$ cat config.mk
export PLATFORM = asap7
export DESIGN_NAME = fifo_control
export DESIGN_NICKNAME = d
export VERILOG_FILES = /design/src/rtl/fifo_control.sv
export SDC_FILE = /design/constraint.sdc
export NUM_CORES = 1
export LEC_CHECK = 0
export ABC_CLOCK_PERIOD_IN_PS = 580
export BUFFER_PORTS_ARGS = -buffer_cell BUFx3_ASAP7_75t_R
export CAP_MARGIN = 10
export CELL_PAD_IN_SITES_DETAIL_PLACEMENT = 1
export CELL_PAD_IN_SITES_GLOBAL_PLACEMENT = 1
export CORE_ASPECT_RATIO = 0.9
export CORE_UTILIZATION = 35
export CORNER = TC
export CTS_CLUSTER_DIAMETER = 5
export DETAILED_ROUTE_END_ITERATION = 8
export HOLD_SLACK_MARGIN = 3.0
export PLACE_DENSITY = 0.83
export RECOVER_POWER = 25
export SYNTH_ARGS = -nofsm -noshare
export SYNTH_HDL_FRONTEND = slang
export SYNTH_SLANG_ARGS = --single-unit
$ cat constraint.sdc
# times in ps, capacitances in fF
create_clock -name clk -period 580 [get_ports clk]
set_clock_uncertainty 5 [all_clocks]
set_input_delay 0 -clock clk [delete_from_list [all_inputs] [get_ports clk]]
set_output_delay 0 -clock clk [all_outputs]
set_load 0.5 [all_outputs]
$ cat src/rtl/fifo_control.sv
// rtl/fifo_control.sv - Pointer, occupancy and status control for an 8-deep single-clock FIFO
//
// Drives an external 8-word synchronous memory.
// The memory returns read data one cycle after the read strobe.
//
// Parameters
//   BITNUMBER  data word width
//   LENGTH     memory depth in words (pointers are 3 bits)
//   AF_THRESH  almost_full when count >= AF_THRESH
//   AE_THRESH  almost_empty when count <= AE_THRESH
//
// Ports
//   clk           single clock, rising edge
//   reset         synchronous, active-low
//   push          upstream write request
//   push_data     upstream write word
//   pop           downstream read request
//   mem_rdata     memory data_out
//   write         memory write strobe (combinational)
//   read          memory read strobe (combinational)
//   ptr_write     memory write address
//   ptr_read      memory read address
//   mem_wdata     memory data_in (passthrough of push_data)
//   pop_data      read word, zero unless pop_valid
//   pop_valid     pop_data valid, one cycle after read
//   count         occupancy 0..8
//   full          status flag
//   empty         status flag
//   almost_full   status flag
//   almost_empty  status flag
//   overflow      sticky error flag: push seen while full
//   underflow     sticky error flag: pop seen while empty
module fifo_control #(
    parameter int BITNUMBER = 10,
    parameter int LENGTH    = 8,
    parameter int AF_THRESH = 6,
    parameter int AE_THRESH = 2
) (
    input  logic                 clk,
    input  logic                 reset,
    input  logic                 push,
    input  logic [BITNUMBER-1:0] push_data,
    input  logic                 pop,
    input  logic [BITNUMBER-1:0] mem_rdata,
    output logic                 write,
    output logic                 read,
    output logic [2:0]           ptr_write,
    output logic [2:0]           ptr_read,
    output logic [BITNUMBER-1:0] mem_wdata,
    output logic [BITNUMBER-1:0] pop_data,
    output logic                 pop_valid,
    output logic [3:0]           count,
    output logic                 full,
    output logic                 empty,
    output logic                 almost_full,
    output logic                 almost_empty,
    output logic                 overflow,
    output logic                 underflow
);

    typedef enum logic [1:0] {
        ST_EMPTY   = 2'd0,
        ST_PARTIAL = 2'd1,
        ST_FULL    = 2'd2
    } state_t;

    localparam logic [3:0] DEPTH  = 4'(LENGTH);
    localparam logic [3:0] AF_LVL = 4'(AF_THRESH);
    localparam logic [3:0] AE_LVL = 4'(AE_THRESH);

    state_t     state;
    state_t     state_next;
    logic [3:0] count_next;

    // Strobes are gated by reset so the memory is never touched while reset is held.
    assign write     = push & ~full & reset;
    assign read      = pop & ~empty & reset;
    assign mem_wdata = push_data;

    assign empty        = (state == ST_EMPTY);
    assign full         = (state == ST_FULL);
    assign almost_full  = (count >= AF_LVL);
    assign almost_empty = (count <= AE_LVL);

    assign pop_data = pop_valid ? mem_rdata : '0;

    always_comb begin
        count_next = count;
        case ({write, read})
            2'b10:   count_next = count + 4'd1;
            2'b01:   count_next = count - 4'd1;
            default: count_next = count;
        endcase
    end

    // Only a lone write or lone read moves the state out of PARTIAL; a
    // simultaneous write and read leaves occupancy unchanged.
    always_comb begin
        state_next = state;
        case (state)
            ST_EMPTY: begin
                if (write) state_next = ST_PARTIAL;
            end
            ST_PARTIAL: begin
                if (write && !read && count_next == DEPTH)
                    state_next = ST_FULL;
                else if (read && !write && count_next == 4'd0)
                    state_next = ST_EMPTY;
            end
            ST_FULL: begin
                if (read) state_next = ST_PARTIAL;
            end
            default: state_next = ST_EMPTY;
        endcase
    end

    always_ff @(posedge clk) begin
        if (!reset) begin
            state     <= ST_EMPTY;
            count     <= 4'd0;
            ptr_write <= 3'd0;
            ptr_read  <= 3'd0;
            pop_valid <= 1'b0;
            overflow  <= 1'b0;
            underflow <= 1'b0;
        end else begin
            state     <= state_next;
            count     <= count_next;
            // 3-bit pointers wrap 7 -> 0 naturally.
            if (write) ptr_write <= ptr_write + 3'd1;
            if (read)  ptr_read  <= ptr_read + 3'd1;
            pop_valid <= read;
            overflow  <= overflow | (push & full);
            underflow <= underflow | (pop & empty);
        end
    end

endmodule
==> results of run 1 <==
-- critical path: stages, from the launching register on --
cell	delay [ps]
DFFHQNx1	72
AND2x4	31
OR2x6	30
INVx4	13
AND2x2	27
FAx1	29
XOR2x2	38
NOR3x1	14
AND3x1	32
AND2x2	22
OA21x2	21
OA21x2	20
-- power by group through the flow --
stage | sequential, mW | clock (mW) | combinational, mW
after floorplan | 0.0359 | 0 | 0.0140
after global placement | 0.0362 | 0 | 0.0195
after detailed placement | 0.0363 | 0 | 0.0199
after CTS | 0.0350 | 0.0169 | 0.0217
after global routing | 0.0351 | 0.0180 | 0.0225
final | 0.0349 | 0.0168 | 0.0214
-- per-stage QoR --
step	instances	worst slack, ps	hold slack (ps)	util, %
after global placement	188	223	-4.99	47.7
after floorplan	117	231	8.10	-
after CTS	207	216	3.85	51.4
after detailed placement	188	214	-4.99	47.7
after global routing	207	208	3.90	51.3
final	207	217	3.97	51.3
-- worst paths after layout --
| kind | startpoint | endpoint | slack, ps | cells past startpoint |
|---|---|---|---|---|
| max | state[0]$_SDFFE_PN0P_ | state[1]$_SDFFE_PN0P_ | 217 | 11 |
| min | pop | underflow$_SDFF_PN0_ | 4 | 4 |
| max reg2reg | state[0]$_SDFFE_PN0P_ | state[1]$_SDFFE_PN0P_ | 217 | 11 |
| min reg2reg | underflow$_SDFF_PN0_ | underflow$_SDFF_PN0_ | 75 | 3 |
-- per-layer routing --
layer,track usage [%],up-vias,part of all wire (%)
M1,-,448,-
M2,13.2,555,43
M3,11.3,72,41
M4,3.21,18,12
M5,1.94,0,3.2
M6,0,0,0
M7,0,-,0
-- layout by cell type (no fill, tap or decap), drive strengths merged, types with 4 or more instances in the layout --
cell and n:
AND2 25, AND3 6, DFFHQN 15, NAND2 4, INV 21, XNOR2 7, AO21 8, OA21 4
BUF 61
-- logic make-up (layout without fill, tap and decap cells) --
| logic type | after synthesis | in the layout | share of synthesized area [%] |
|---|---|---|---|
| AO/OA/AOI/OAI | 17 | 17 | 12.9 |
| XOR/XNOR | 8 | 8 | 9.11 |
| adder cells (fa/ha/maj) | 1 | 1 | 1.45 |
| buffers and inverters | 34 | 82 | 14.4 |
| flip-flops | 15 | 15 | 31.1 |
| AND/OR/NAND/NOR | 42 | 42 | 31.1 |
-- state kept, by name, indices dropped and copies added (netlist names) --
| register | count |
|---|---|
| count | 4 |
| ptr_read | 3 |
| ptr_write | 3 |
| state | 2 |
| overflow | 1 |
| pop_valid | 1 |
| underflow | 1 |
-- final cells by class --
| cell class | instances | area (µm²) | area share [%] |
|---|---|---|---|
| clock buffers | 4 | 0.292 | 1.51 |
| inverters | 21 | 1.01 | 5.21 |
| multi-input cells | 68 | 7.68 | 39.8 |
| flip-flops and latches | 15 | 4.37 | 22.7 |
| well taps | 42 | 1.22 | 6.34 |
| repair buffers | 57 | 4.72 | 24.5 |
==> out/qor.tcl, run 1 <==
set qor(via_count_of_the_first_global_routing_pass) 1150
set qor(coreArea_um2) 37.7
set qor(synth-seq-area-share_pct) 31.1
set qor(wire_length_of_the_first_global_routing_pass_um) 542
set qor(unrepaired_setup_endpoints_after_global_routing) {false}
set qor(number_of_design_rule_violations_left_after_detail_routing) 0
set qor(pwr-share-clk_pct) 23.0
set qor(m2_length_um) 146
set qor(synth_top_cells_by_area) {DFFHQNx1, AND2x2, XNOR2x2, BUFx2, INVx1}
set qor(synth-async-reset-ratio_pct) 0
set qor(leakage_nw) 20.4
set qor(drtIter0Drc) 12
set qor(synth_largest_type_area_fraction_pct) 31.1
set qor(cts_repair_resize_count) 0
set qor(grtUsageTotal_pct) 6.04
set qor(postRouteAntennaNets) 0
set qor(firstDrtPassIters) 2
set qor(finalInstanceArea_um2) 19.3
set qor(min_path_type) {primary input to register}
set qor(io-pin-count) 63
set qor(run_status) {completed}
set qor(num_antenna_cells) 0
set qor(clock_path_buffers) 2
set qor(synth-warning-count) 1
set qor(power.share.sequential_pct) 47.7
set qor(floorplan.die_area_um2) 69.6
set qor(maximum_number_of_pins_on_one_net_before_global_route_repair) 12
set qor(finalWorstPathRequiredPeriod_ps) 363
set qor(finalPower_uw) 73.1
set qor(postSynthNetCount) 142
set qor(tritoncts_clock_tree) {done}
set qor(critical_path.endpoint_type) {register}
set qor(syn_to_final_growth_pct) 37.1
set qor(setup_viol) 0
set qor(timing.critical_path.from_type) {register}
set qor(dpl_cell_area_um2) 18.0
set qor(period_share_pct) 62.6
set qor(cts.sink_count) 15
set qor(synth_most_common_cell) {AND2x2}
set qor(worst-endpoint-required_ps) 611
set qor(final_max_slew_viol_count) 0
set qor(setup.worst_path.class) {register to register}
set qor(globalplace.congestion) 0.512
set qor(holdBufCountCts) 15
set qor(final_layout_size_suffix_gt1_share_pct) 65.5
set qor(worstSkewPairLatency_ps) 44
set qor(placement_rows) 21
set qor(clkTransAtPathRegs_ps) 29
set qor(synth_commonest_cells) {AND2x2, INVx1, DFFHQNx1, BUFx2}
set qor(fillers) 301
set qor(power_dissipated_by_switching_net_loads_uw) 20.1
set qor(worst_ep_arrival_time_ps) 394
set qor(detailroute.via_count) 1093
set qor(max-slew-margin-rel_pct) 79.8
set qor(drt-wirelength-per-cell_um) 1.64
set qor(chipWidth_um) 8.69
set qor(portBuffers) 42
set qor(htree_num_levels) 1
set qor(post_drt_via_cell_ratio) 5.28
set qor(irDropWorstVdd_mv) 0.992
set qor(overflow) 0
set qor(initial_utilization_pct) 37.4
set qor(root_buffer) {BUFx2}
set qor(power_per_cell_area_nw_per_um2) 3790
set qor(post_synthesis_instance_total) 117
set qor(syn_area_per_cell_um2) 0.120
set qor(post_cts.repair.setup_buffers) 0
set qor(max_cap_viol) 0
set qor(dominantRegCellSynth) {DFFHQNx1}
set qor(crit_path_max_fanout) 6
set qor(syn_area_um2) 14.1
set qor(cts_inserted_buffers) 3
set qor(synth_cell_type_count) 23
set qor(fmax_mhz) 2760
set qor(m3RoutedLength_um) 140
set qor(switching_share_pct) 27.5
set qor(die-height_um) 8.02
set qor(power.share.combinational_pct) 29.3
set qor(timing_worst_slew_pin_value_ps) 64.8
set qor(synth_largest_area_cell) {DFFHQNx1}
set qor(internal_cell_power_uw) 53.0
set qor(finalHoldViolations) 0
set qor(place.detailed.hpwl_um) 254
set qor(final_nets) 191
set qor(synth-seq-cells) 15
set qor(routed_wirelength_um) 340
set qor(wl_m4_um) 42
set qor(totalNegativeSetupSlack_ps) 0
(Power assumes the default switching activity.)
==> inputs of run 2 (changes only) <==
- ABC_CLOCK_PERIOD_IN_PS: 580 -> 330
- CORE_UTILIZATION: 35 -> 29
- PLACE_DENSITY: 0.83 -> 0.73
- clock period: 580 -> 330 ps (I/O delays scaled with it)
==> run 2 against run 1 <==
Compared with the run above:
- non-clock buffer count up 10
- first-iteration DRC count up 67%
- sequential share of layout area down 1.3 points
- critical path depth unchanged
- combinational power up 100%
- total power up 82%
- largest cell class unchanged
==> out/qor.tcl, run 2 (synthesis results as in run 1) <==
set qor(number_of_design_rule_violations_left_after_detail_routing) 0 ;# unchanged
set qor(regMostFlops) {count}
set qor(multi_input_comb_area_um2) 7.74 ;# +0.76%
set qor(place.detailed.hpwl_um) 270 ;# +6.4%
set qor(post_drt_via_cell_ratio) 5.03 ;# -4.7%
set qor(detailroute.via_count) 1122 ;# +2.7%
set qor(worstSkewPairLatency_ps) 43 ;# about the same
set qor(syn_to_final_growth_pct) 45.1
set qor(hold_ws_ps) 4.28 ;# +0.315 ps
set qor(crit_path_max_fanout) 4 ;# -2
set qor(switching_share_pct) 27.6 ;# +0.092 points
set qor(floorplan.die_area_um2) 80.5 ;# +16%
set qor(layout_commonest_cell) {BUFx3}
set qor(power_per_cell_area_nw_per_um2) 6510 ;# +72%
set qor(power_dissipated_by_switching_net_loads_uw) 36.7 ;# +83%
set qor(overflow) 0 ;# unchanged
set qor(place_ws_ps) -3.34 ;# -217 ps
set qor(final_cell_mix) {BUFx3, AND2x2, BUFx2}
set qor(pwr-share-clk_pct) 22.6 ;# -0.4 points
set qor(placement_rows) 24 ;# +14%
set qor(maximum_number_of_pins_on_one_net_before_global_route_repair) 12 ;# unchanged
set qor(totalNegativeSetupSlack_ps) 0 ;# unchanged
set qor(clkTransAtPathRegs_ps) 28 ;# about the same
set qor(worst_slack_ps) 0.786 ;# -216 ps
set qor(firstDrtPassIters) 2 ;# unchanged
set qor(cts_repair_resize_count) 0 ;# unchanged
set qor(period_share_pct) 99.8 ;# +37 points
set qor(clock_path_buffers) 2 ;# unchanged
set qor(cts.sink_count) 15 ;# unchanged
set qor(largest_register_ff_count) 4 ;# unchanged
set qor(top_regs) {count: 4 flops, ptr_read: 3 flops, ptr_write: 3 flops}
set qor(timing_worst_slew_pin_value_ps) 58.4 ;# -6.34 ps
set qor(globalplace.congestion) 0.491 ;# -4.1%
set qor(drt-wirelength-per-cell_um) 1.57 ;# -4.4%
set qor(postRouteAntennaNets) 0 ;# unchanged
set qor(fmax_mhz) 3040 ;# +10%
set qor(m3RoutedLength_um) 161 ;# +15%
set qor(min_path_type) {primary input to register}
set qor(grtUsageTotal_pct) 5.50 ;# -0.55 points
set qor(routed_wirelength_um) 350 ;# +2.9%
set qor(power.share.combinational_pct) 32.1 ;# +2.8 points
set qor(final_nets) 201 ;# +5.2%
set qor(run_status) {completed}
set qor(timing.critical_path.from_type) {register}
set qor(portBuffers) 42 ;# unchanged
set qor(cts_inserted_buffers) 3 ;# unchanged
set qor(finalWorstPathRequiredPeriod_ps) 329 ;# -33.7 ps
set qor(power.share.sequential_pct) 45.3 ;# -2.4 points
set qor(initial_utilization_pct) 29.8 ;# -7.6 points
set qor(wl_m4_um) 42 ;# unchanged
set qor(coreArea_um2) 47.2 ;# +25%
set qor(worst-endpoint-required_ps) 360 ;# -251 ps
set qor(via_count_of_the_first_global_routing_pass) 1306 ;# +14%
set qor(drtIter0Drc) 20 ;# +8
set qor(tritoncts_clock_tree) {done}
set qor(worst_ep_arrival_time_ps) 360 ;# -34 ps
set qor(max-slew-margin-rel_pct) 81.7 ;# +2.0 points
set qor(chipWidth_um) 9.35 ;# +7.6%
set qor(io-pin-count) 63 ;# unchanged
set qor(fillers) 337 ;# +12%
set qor(unrepaired_setup_endpoints_after_global_routing) {true}
set qor(die-height_um) 8.61 ;# +7.4%
set qor(root_buffer) {BUFx2}
set qor(leakage_nw) 22.2 ;# +9.0%
set qor(m2_length_um) 128 ;# -12%
set qor(setup_viol) 0 ;# unchanged
set qor(num_antenna_cells) 0 ;# unchanged
set qor(max_cap_viol) 0 ;# unchanged
set qor(final_max_slew_viol_count) 0 ;# unchanged
set qor(critical_path.endpoint_type) {register}
set qor(irDropWorstVdd_mv) 1.22 ;# +23%
set qor(regArea_um2) 4.37 ;# unchanged
set qor(finalHoldViolations) 0 ;# unchanged
set qor(wire_length_of_the_first_global_routing_pass_um) 570 ;# +5.2%
set qor(internal_cell_power_uw) 96.4 ;# +82%
set qor(htree_num_levels) 1 ;# unchanged
set qor(highest_routed_metal_layer) {M5}
set qor(setup.worst_path.class) {register to register}
set qor(final_layout_size_suffix_gt1_share_pct) 67.4 ;# +2.0 points
## run 2: repair_timing
action	in CTS	in global routing
setup buffers	0	0
hold endpoints to repair	24	0
cloned	0	0
setup endpoints to repair	1	2
hold buffers	15	0
pin swaps	1	0
## run 2: power groups by stage
stage / Clock (mW) / Combinational [mW] / Sequential, mW
finish: 0.0301 / 0.0428 / 0.0603
global route: 0.0324 / 0.0449 / 0.0605
CTS: 0.0306 / 0.0435 / 0.0603
detailed placement: 0 / 0.0402 / 0.0627
global placement: 0 / 0.0395 / 0.0625
floorplan: 0 / 0.0248 / 0.0632
## run 2: area by class of cell
cell class / count / area share, %
Clock buffer: 4 / 1.43
Sequential cell: 15 / 21.4
Timing Repair Buffer: 67 / 27.5
Multi-Input combinational cell: 68 / 37.9
Tap cell: 48 / 6.85
Inverter: 21 / 4.99
## run 2: per-layer routing
layer  global-route usage, %  vias to the layer above
M3                      11.3                       91
M2                      10.2                      535
M7                         0                        -
M4                      2.91                       28
M6                         0                        0
M1                         -                      468
M5                      2.36                        0
## run 2: worst paths after layout
path | startpoint | end | slack (ps) | cells after the start
worst max-delay path | state[1]$_SDFFE_PN0P_ | state[1]$_SDFFE_PN0P_ | 0.8 | 11
worst min-delay path | push | overflow$_SDFF_PN0_ | 4 | 4
worst max register to register | state[1]$_SDFFE_PN0P_ | state[1]$_SDFFE_PN0P_ | 0.8 | 11
worst min register to register | underflow$_SDFF_PN0_ | underflow$_SDFF_PN0_ | 74 | 3
## run 2: worst max-delay path: stages, from the launching register on
cell      delay, ps
DFFHQNx1         67
AND2x4           28
OR2x6            27
INVx5             7
AND2x4           19
FAx1             23
XOR2x2           37
NOR3x1           15
AND3x1           30
AND2x2           21
OA21x2           21
OA21x2           20
## run 2: metrics by stage
step | util, % | instances | cell area [µm²] | total power, mW
after floorplan | - | 117 | 14.2 | 0.0880
after global placement | 40.4 | 204 | 19.1 | 0.102
after detailed placement | 40.4 | 204 | 19.1 | 0.103
after CTS | 43.3 | 223 | 20.5 | 0.134
after global routing | 43.3 | 223 | 20.4 | 0.138
final | 43.3 | 223 | 20.4 | 0.133
